This design was run with a modified .lib file in place of the original IHP SG13G2 PDK's. Gate delays, capacitances and power were changed (see the excerpt below), so these are not the results of the original IHP SG13G2. The PDK's .lef, .gds and wire RC files are unchanged.

==> src/rtl/packet_pkg.sv <==
`default_nettype none
// ==== packet_pkg : shared port count, mask/index types and state encoding for the egress path (rev 1.0) ====
package packet_pkg;

  localparam int NUM_PORTS         = 4;
  localparam int AGE_LIMIT_DEFAULT = 15;

  typedef logic [NUM_PORTS-1:0] port_mask_t;
  typedef logic [1:0]           port_idx_t;

  typedef enum logic {
    ST_IDLE    = 1'b0,
    ST_GRANTED = 1'b1
  } port_state_t;

  function automatic port_idx_t onehot_to_idx(input port_mask_t oh);
    port_idx_t idx;
    idx = '0;
    for (int k = 0; k < NUM_PORTS; k++) begin
      if (oh[k]) idx = port_idx_t'(k);
    end
    return idx;
  endfunction

endpackage
`default_nettype wire

==> src/rtl/rr_pick4.sv <==
`default_nettype none
// ==== rr_pick4 : combinational rotate-priority picker, first eligible at or after ptr wins (rev 1.0) ====
module rr_pick4
  import packet_pkg::*;
(
  input  port_mask_t elig,
  input  port_idx_t  ptr,
  output port_mask_t win_oh,
  output logic       valid
);

  port_idx_t idx;

  always_comb begin
    win_oh = '0;
    valid  = 1'b0;
    idx    = '0;
    for (int k = 0; k < NUM_PORTS; k++) begin
      idx = ptr + port_idx_t'(k);
      if (!valid && elig[idx]) begin
        win_oh[idx] = 1'b1;
        valid       = 1'b1;
      end
    end
  end

endmodule
`default_nettype wire

==> config.mk <==
export PLATFORM = ihp-sg13g2
export DESIGN_NAME = rr_pick4
export DESIGN_NICKNAME = d
export VERILOG_FILES = /design/src/rtl/packet_pkg.sv /design/src/rtl/rr_pick4.sv
export SDC_FILE = /design/constraint.sdc
export NUM_CORES = 1
export LEC_CHECK = 0
export ABC_AREA = 1
export BUFFER_PORTS_ARGS = -buffer_cell sg13g2_buf_4
export CELL_PAD_IN_SITES_DETAIL_PLACEMENT = 0
export CELL_PAD_IN_SITES_GLOBAL_PLACEMENT = 1
export CORE_AREA = 25 25 88 91
export DETAILED_ROUTE_END_ITERATION = 8
export DIE_AREA = 0 0 113 116
export LIB_FILES = /design/modified/sg13g2_stdcell_typ_1p20V_25C.lib
export PLACE_DENSITY = 0.51
export SLEW_MARGIN = 0
export SYNTH_ARGS = -nofsm -noshare
export SYNTH_HDL_FRONTEND = slang
export SYNTH_SLANG_ARGS = --single-unit
==> constraint.sdc <==
create_clock -name vclk -period 2.4
set_clock_uncertainty 0.2 [all_clocks]
set_input_delay 0.36 -clock vclk [all_inputs]
set_output_delay 0.36 -clock vclk [all_outputs]
set_load 0.01 [all_outputs]
==> ihp-sg13g2_excerpts/config.mk <==
# From ihp-sg13g2/config.mk (excerpt)
# A value set with ?= is a default, which the design's own settings replace.
export DONT_USE_CELLS += \
sg13g2_lgcp_1 \
sg13g2_sighold \
sg13g2_slgcp_1 \
sg13g2_dfrbp_2
export MIN_ROUTING_LAYER    ?= Metal2
export MAX_ROUTING_LAYER    ?= Metal5
==> ihp-sg13g2_excerpts/tech.lef <==
# From ihp-sg13g2/lef/sg13g2_tech.lef (excerpt)
LAYER Metal1
  TYPE ROUTING ;
  DIRECTION HORIZONTAL ;
  PITCH 0.42 ;
  WIDTH 0.16 ;
END Metal1
LAYER Metal2
  TYPE ROUTING ;
  DIRECTION VERTICAL ;
  PITCH 0.48 ;
  WIDTH 0.20 ;
END Metal2
LAYER Metal3
  TYPE ROUTING ;
  DIRECTION HORIZONTAL ;
  PITCH 0.42 ;
  WIDTH 0.20 ;
END Metal3
LAYER Metal4
  TYPE ROUTING ;
  DIRECTION VERTICAL ;
  PITCH 0.48 ;
  WIDTH 0.20 ;
END Metal4
LAYER Metal5
  TYPE ROUTING ;
  DIRECTION HORIZONTAL ;
  PITCH 0.42 ;
  WIDTH 0.20 ;
END Metal5
# From ihp-sg13g2/lef/sg13g2_stdcell.lef (excerpt)
SITE CoreSite
  CLASS CORE ;
  SIZE 0.48 BY 3.78 ;
END CoreSite
==> ihp-sg13g2_excerpts/setRC.tcl <==
# From ihp-sg13g2/setRC.tcl (excerpt)
# kohm/um and pF/um, for estimates until the routed wires are extracted.
set_layer_rc -layer Metal2 -resistance 2.53519E-03 -capacitance 1.69121E-04
set_layer_rc -layer Metal3 -resistance 1.54329E-03 -capacitance 1.82832E-04
set_layer_rc -layer Metal4 -resistance 6.31424E-04 -capacitance 1.66454E-04
set_layer_rc -layer Metal5 -resistance 6.84051E-04 -capacitance 8.57431E-05
set_wire_rc -signal -resistance 2.07259E-03 -capacitance 1.73072E-04
set_wire_rc -clock -resistance 2.48603E-03 -capacitance 1.44812E-04
==> ihp-sg13g2_excerpts/modified/cells.lib <==
/* modified .lib: these are not the original PDK's values */
/* Excerpt of the modified library that the flow read. It holds, for a selection of cell families,
   the type with the most total area after synthesis. It also covers part of the worst setup path
   after synthesis. Delay tables are given for some arcs of that path, cut to the rows and columns
   near its slews and loads. Where several tables fit an arc's edges, the slowest sets its delay;
   tables that set no delay on this path are left out. Further tables are examples, with their first
   few index points only. Everything else is left out. */
/* /design/modified/sg13g2_stdcell_typ_1p20V_25C.lib (modified) */
library (sg13g2_stdcell_typ_1p20V_25C) {
  delay_model : table_lookup;
  capacitive_load_unit (1,pf);
  leakage_power_unit : "1pW";
  time_unit : "1ns";
  voltage_unit : "1V";
  nom_voltage : 1.2;
  power_lut_template (POWER_7x7ds1) {
    variable_1 : input_transition_time;
    variable_2 : total_output_net_capacitance;
  }
  lu_table_template (TIMING_DELAY_7x7ds1) {
    variable_1 : input_net_transition;
    variable_2 : total_output_net_capacitance;
  }
  cell (sg13g2_a21oi_1) {
    area : 9.072;
    cell_leakage_power : 115.622;
    pin (Y) {
      direction : "output";
      function : "!((A1*A2)+B1)";
      max_capacitance : 0.3;
      timing () {
        related_pin : "A1";
        timing_sense : negative_unate;
        timing_type : combinational;
        cell_rise (TIMING_DELAY_7x7ds1) {
          index_1 ("0.0186, 0.0966");
          index_2 ("0.001, 0.0234");
          values ( \
            "0.0530085, 0.201934", \
            "0.082092, 0.238613" \
          );
        }
      }
    }
    pin (A1) {
      direction : "input";
      capacitance : 0.00349615;
    }
    pin (A2) {
      direction : "input";
      capacitance : 0.00353741;
    }
    pin (B1) {
      direction : "input";
      capacitance : 0.00333882;
    }
  }
  cell (sg13g2_buf_16) {
    area : 45.36;
    cell_leakage_power : 1994.96;
    pin (X) {
      direction : "output";
      function : "A";
      max_capacitance : 4.8;
      timing () {
        related_pin : "A";
        timing_sense : positive_unate;
        timing_type : combinational;
        cell_fall (TIMING_DELAY_7x7ds1) {
          index_1 ("0.0186, 0.0966");
          index_2 ("0.001, 0.3744");
          values ( \
            "0.0473422, 0.09717", \
            "0.0751177, 0.125916" \
          );
        }
      }
      internal_power () {
        related_pin : "A";
        rise_power (POWER_7x7ds1) {
          index_1 ("0.0186, 0.0966");
          index_2 ("0.001, 0.3744");
          values ( \
            "0.112069, 0.124714", \
            "0.110306, 0.119083" \
          );
        }
      }
    }
    pin (A) {
      direction : "input";
      capacitance : 0.0211419;
    }
  }
  cell (sg13g2_inv_1) {
    area : 5.4432;
    cell_leakage_power : 74.9738;
    pin (Y) {
      direction : "output";
      function : "!(A)";
      max_capacitance : 0.3;
      timing () {
        related_pin : "A";
        timing_sense : negative_unate;
        timing_type : combinational;
        cell_rise (TIMING_DELAY_7x7ds1) {
          index_1 ("0.0186, 0.0966, 0.174");
          index_2 ("0.001, 0.0234");
          values ( \
            "0.0185082, 0.0764072", \
            "0.0358501, 0.114641", \
            "0.0445134, 0.144927" \
          );
        }
      }
      internal_power () {
        related_pin : "A";
        rise_power (POWER_7x7ds1) {
          index_1 ("0.0186, 0.0966, 0.174");
          index_2 ("0.001, 0.0234");
          values ( \
            "0.00299119, 0.00384648", \
            "0.0029903, 0.00337037", \
            "0.00335176, 0.00326065" \
          );
        }
      }
    }
    pin (A) {
      direction : "input";
      capacitance : 0.00252336;
    }
  }
  cell (sg13g2_mux2_1) {
    area : 18.144;
    cell_leakage_power : 305.46;
    pin (X) {
      direction : "output";
      function : "(!S*A0)+(S*A1)";
      max_capacitance : 0.3;
      timing () {
        related_pin : "A0";
        timing_sense : positive_unate;
        timing_type : combinational;
        cell_rise (TIMING_DELAY_7x7ds1) {
          index_1 ("0.0186, 0.0966, 0.174");
          index_2 ("0.001, 0.0234");
          values ( \
            "0.0629876, 0.119291", \
            "0.0913016, 0.14787", \
            "0.110569, 0.16785" \
          );
        }
      }
    }
    pin (A0) {
      direction : "input";
      capacitance : 0.00266933;
    }
    pin (A1) {
      direction : "input";
      capacitance : 0.00276923;
    }
    pin (S) {
      direction : "input";
      capacitance : 0.0048483;
    }
  }
  cell (sg13g2_nand2_1) {
    area : 7.2576;
    cell_leakage_power : 122.681;
    pin (Y) {
      direction : "output";
      function : "!(A*B)";
      max_capacitance : 0.3;
      timing () {
        related_pin : "A";
        timing_sense : negative_unate;
        timing_type : combinational;
        cell_rise (TIMING_DELAY_7x7ds1) {
          index_1 ("0.0186, 0.0966, 0.174");
          index_2 ("0.001, 0.0234");
          values ( \
            "0.0199918, 0.0764371", \
            "0.0384609, 0.113971", \
            "0.0476778, 0.143711" \
          );
        }
        cell_fall (TIMING_DELAY_7x7ds1) {
          index_1 ("0.0186, 0.0966");
          index_2 ("0.001, 0.0234");
          values ( \
            "0.0265314, 0.109245", \
            "0.0465795, 0.145727" \
          );
        }
      }
      internal_power () {
        related_pin : "B";
        rise_power (POWER_7x7ds1) {
          index_1 ("0.0186, 0.0966, 0.174");
          index_2 ("0.001, 0.0234");
          values ( \
            "0.00356776, 0.00383761", \
            "0.00328874, 0.00358863", \
            "0.00350152, 0.00347584" \
          );
        }
      }
    }
    pin (A) {
      direction : "input";
      capacitance : 0.00346312;
    }
    pin (B) {
      direction : "input";
      capacitance : 0.00357374;
    }
  }
  cell (sg13g2_nor2_1) {
    area : 7.2576;
    cell_leakage_power : 58.8757;
    pin (Y) {
      direction : "output";
      function : "!(A+B)";
      max_capacitance : 0.3;
    }
    pin (A) {
      direction : "input";
      capacitance : 0.00285824;
    }
    pin (B) {
      direction : "input";
      capacitance : 0.00274392;
    }
  }
  cell (sg13g2_nor2b_2) {
    area : 12.7008;
    pin (Y) {
      direction : "output";
      function : "!(A+!B_N)";
      max_capacitance : 0.6;
      timing () {
        related_pin : "A";
        timing_sense : negative_unate;
        timing_type : combinational;
        cell_rise (TIMING_DELAY_7x7ds1) {
          index_1 ("0.0186, 0.0966");
          index_2 ("0.001, 0.0468, 0.078");
          values ( \
            "0.032258, 0.175264, 0.269947", \
            "0.0538706, 0.212355, 0.307185" \
          );
        }
      }
    }
    pin (A) {
      direction : "input";
      capacitance : 0.00533135;
    }
    pin (B_N) {
      direction : "input";
      capacitance : 0.00251964;
    }
  }
  cell (sg13g2_or2_2) {
    area : 10.8864;
    cell_leakage_power : 119.364;
    pin (X) {
      direction : "output";
      function : "(A+B)";
      max_capacitance : 0.6;
      timing () {
        related_pin : "A";
        timing_sense : positive_unate;
        timing_type : combinational;
        cell_rise (TIMING_DELAY_7x7ds1) {
          index_1 ("0.0186, 0.0966, 0.174");
          index_2 ("0.001, 0.0468, 0.078");
          values ( \
            "0.061917, 0.128514, 0.169112", \
            "0.100553, 0.167865, 0.208447", \
            "0.126947, 0.196251, 0.236767" \
          );
        }
      }
    }
    pin (A) {
      direction : "input";
      capacitance : 0.00248065;
    }
    pin (B) {
      direction : "input";
      capacitance : 0.00230647;
    }
  }
  cell (sg13g2_xnor2_1) {
    area : 14.5152;
    cell_leakage_power : 161.657;
    pin (Y) {
      direction : "output";
      function : "!(A^B)";
      max_capacitance : 0.3;
      timing () {
        related_pin : "B";
        timing_sense : positive_unate;
        timing_type : combinational;
        when : "A";
        cell_fall (TIMING_DELAY_7x7ds1) {
          index_1 ("0.0186, 0.0966");
          index_2 ("0.001, 0.0234");
          values ( \
            "0.0740981, 0.168086", \
            "0.107077, 0.20355" \
          );
        }
      }
    }
    pin (A) {
      direction : "input";
      capacitance : 0.00607153;
    }
    pin (B) {
      direction : "input";
      capacitance : 0.00549537;
    }
  }
}
The following results are with the modified .lib, not the original.
### The excerpt's cells in the synthesized netlist

Instances and area:

| cell | number | area of all instances (sq um) |
|---|---|---|
| nand2_1 | 29 | 210.5 |
| inv_1 | 9 | 49.0 |
| buf_16 | 1 | 45.4 |
| nor2_1 | 4 | 29.0 |
| a21oi_1 | 2 | 18.1 |
| mux2_1 | 1 | 18.1 |
| xnor2_1 | 1 | 14.5 |
| nor2b_2 | 1 | 12.7 |
| or2_2 | 1 | 10.9 |
| other types (7) | 23 | 232.2 |
| total | 72 | 640.5 |

### Slew, load and delay along the worst setup path after synthesis

Ideal clock, no wire load.

| start of the path | value |
|---|---|
| kind | input port to output port |
| arrival at the input port | 0.3600 ns |

Arc by arc:

| cell | pins | transitions | input slew (ns) | load (pF) | arc delay (ns) | output arrival (ns) |
|---|---|---|---|---|---|---|
| buf_16 | A->X | fall->fall | 0.0000 | 0.0452 | 0.0466 | 0.4066 |
| xnor2_1 | B->Y | fall->fall | 0.0178 | 0.0034 | 0.0839 | 0.4905 |
| nand2_1 | A->Y | fall->rise | 0.0435 | 0.0068 | 0.0421 | 0.5326 |
| nand2_2 | A->Y | rise->fall | 0.0377 | 0.0155 | 0.0584 | 0.5911 |
| nor2_2 | B->Y | fall->rise | 0.0531 | 0.0173 | 0.0990 | 0.6900 |
| nand2_2 | A->Y | rise->fall | 0.0973 | 0.0074 | 0.0579 | 0.7480 |
| nor2b_2 | A->Y | fall->rise | 0.0426 | 0.0140 | 0.0810 | 0.8290 |
| nand2_1 | A->Y | rise->fall | 0.0826 | 0.0034 | 0.0534 | 0.8824 |
| nand2_1 | B->Y | fall->rise | 0.0387 | 0.0100 | 0.0533 | 0.9357 |

| at the end point | value |
|---|---|
| data arrival time | 0.9357 ns |
| data required time | 1.8400 ns |
| slack | 0.9043 ns |

The following results are with the modified .lib, not the original.
==> impl_summary.log <==
[metrics] result of the run: finished clean
[metrics] Starting Density: 16.0%
[metrics] number of antenna diodes: 0
[metrics] Synth-to-Final Area Change: 19.0%
[metrics] final worst-path cycle share: 72.6%
[metrics] remaining design rule violation count: 0
[metrics] number of distinct library cell variants in the gate-level netlist after synthesis: 16
[metrics] number of max-fanout violations in the final report: 0
[metrics] uppermost routed layer: Metal3
[metrics] number of sequential cells in the layout: 0
[metrics] Hold-fix buffers, CTS: 0
[metrics] iteration-0 DRC count of the detailed router: 13
[metrics] worst slew slack as a fraction of its limit: 95.0%
[metrics] launch point of the worst hold path: elig[2]
[metrics] synthesized area divided by synthesized cell count: 8.90 µm²
[metrics] Net Count, Synth: 78
[metrics] Port-buffer cells: 11
[metrics] vias in the first global route: 428
[metrics] critical-path cell with the highest stage delay: xnor2_1
[metrics] Fmax: 574 MHz
[metrics] most area-hungry cell type in the Yosys netlist: nand2_1
[metrics] number of tap cells added at floorplan: 0
[metrics] Max Fanout on Critical Path: 8
[metrics] total of endpoints with negative setup slack in the final report: 0
[metrics] FF+latch area: 0 µm²
[metrics] PD cells: 105 mW/mm²
[metrics] # fillers: 319
[metrics] Std-Cell Rows: 17
[metrics] proportion of total power due to net switching: 42.2%
[metrics] top power group: combinational cells
[metrics] kind of critical path: in -> out
[metrics] largest net degree at the start of global routing: 9
[metrics] endpoints failing hold: 0
[metrics] Antenna Nets Post-Route: 0
[metrics] power in sequential cells: 0 µW
[metrics] sequential element share of the synthesized area: 0%
[metrics] crit start category: input port
[metrics] arrival time of the worst setup path: 1.18 ns
[metrics] Synth Cell Area: 640 µm²
[metrics] synth top area cells: nand2_1 33%, nand2_2 20%, nand3_1 8.5%
[metrics] vias per cell: 4.76
[metrics] Worst Setup Slack post-DPL: 0.648 ns
[metrics] source of the critical timing path: ptr[0]
[metrics] combinational group share of total power: 99.8%
[metrics] Die Wd: 113 µm
[metrics] cell-by-cell listing of the critical path: buf_4 -> buf_1 -> xnor2_1 -> nand2_1 -> nand2_2 -> nor2_2 -> nand2_2 -> nor2b_2 -> nand2_1 -> nand2_1 -> buf_4
[metrics] initial antenna violation count: 0
[metrics] Setup Total Neg Slack: 0 ns
[metrics] post-route minimum period: 1.74 ns
[metrics] number of vias after detailed routing: 395
[metrics] P_comb: 79.9 µW
[metrics] Wirelength per Cell: 16.4 µm
[metrics] clock buffers: 0
[metrics] area of the multi-input gates: 528 µm²
[metrics] wire length on Metal3: 705 µm
[metrics] fraction of final layout cells sized beyond drive strength 1: 33.7%
[metrics] worst hold path class: in -> out
[metrics] WL final: 1360 µm
[metrics] Total Die Area: 0.0131 mm²
[metrics] critical path data required time: 1.84 ns
[metrics] critical path's most frequent cell: nand2_1
[metrics] part of the total power dissipated in sequential elements: 0%
[metrics] top-level port count: 11
[metrics] global-route wire length before repair: 2210 µm
[metrics] area inside the core boundary: 0.00401 mm²
[metrics] switching power of the nets: 33.8 µW
[metrics] max capacitance violation total: 0
[metrics] Yosys warnings: 0
[metrics] cts repair resizes: 0
[metrics] Final #Nets: 91
[metrics] vertical die dimension: 116 µm
[metrics] Max Slew Vio Count: 0
[metrics] setup slack after layout: 0.657 ns
[metrics] Crit. End Element: output pin
[metrics] post-synth top area share: 32.9%
[metrics] number of iterations in the first detailed-routing pass: 2
[metrics] gate count after technology mapping: 72
[metrics] most frequent cells after synthesis: 29 x nand2_1, 12 x nand2_2, 9 x inv_1, 6 x nand3_1, 4 x nor2_1
[metrics] hpwl dp: 1240 µm
[metrics] internal power: 46.0 µW
[metrics] gr ovfl total: 0
[metrics] unrepaired setup endpoints after global routing: false
[metrics] sum of Metal4 wire segment lengths after detailed routing: 0 µm
[metrics] number of post-CTS setup repair buffers: 0
[metrics] Global Route Usage Sum: 1.41%
[metrics] detailed-routing wirelength on Metal2: 657 µm
[metrics] Leakage Power: 214 nW
[metrics] final weighted congestion in routability-driven placement: 0.472
[metrics] peak supply drop: 895 µV
[metrics] most repeated cell in the gate-level netlist after synthesis: nand2_1
[metrics] Worst-Margin Slew: 0.126 ns
[metrics] delay of the slowest critical-path stage: 0.11 ns
==> path summary, 6_finish.rpt <==
kind	depth (start not counted)	slack (ns)	to
worst max-delay path	11	0.66	win_oh[2]
worst min-delay path	6	0.79	win_oh[2]
==> logic make-up after synthesis <==
family / count (synthesis) / share of synthesized area, %
xor+xnor: 1 / 2.27
buf+inv: 12 / 17.6
simple gates: 56 / 74.5
mux: 1 / 2.83
compound gates: 2 / 2.83
==> metrics by stage <==
stage	hold WS (ns)	instance area, µm²	total power, mW	util (%)	instances
6_report	0.794	762	0.0801	19.0	83
5_1_grt	0.823	762	0.0870	19.0	83
4_1_cts	0.799	762	0.0811	19.0	83
3_5_place_dp	0.798	762	0.0810	19.0	83
3_3_place_gp	0.800	762	0.0817	19.0	83
2_1_floorplan	0.659	640	0.0543	-	72
==> worst max-delay path, delay by kind of cell <==
family | cells | cell delay (ns)
buffers and inverters | 3 | 0.22
XOR/XNOR | 1 | 0.11
AND/OR/NAND/NOR | 7 | 0.49
==> power groups by stage <==
stage	clock (mW)	sequential (mW)	combinational, mW
after global placement	0	0	0.0817
after CTS	0	0	0.0811
after detailed placement	0	0	0.0810
after floorplan	0	0	0.0543
after global routing	0	0	0.0870
==> metal layers <==
layer | vias to the layer above | GRT usage (%)
Metal1 | 235 | -
Metal2 | 160 | 2.92
Metal3 | 0 | 2.72
Metal4 | 0 | 0
Metal5 | - | 0
==> cells in the final DEF (no fill, tap or decap), types with 2 or more instances in the layout <==
master / netlist / final
buf_4: 0 / 11
a21oi_1: 2 / 2
nor2_1: 4 / 4
inv_1: 9 / 9
nand3_1: 6 / 6
nand2_1: 29 / 29
nand2_2: 12 / 12
==> cell type report <==
class	instances	area share, %
inverters	11	8.81
multi-input cells	60	69.3
repair buffers	12	21.9
Power figures use the tool's default switching activity.
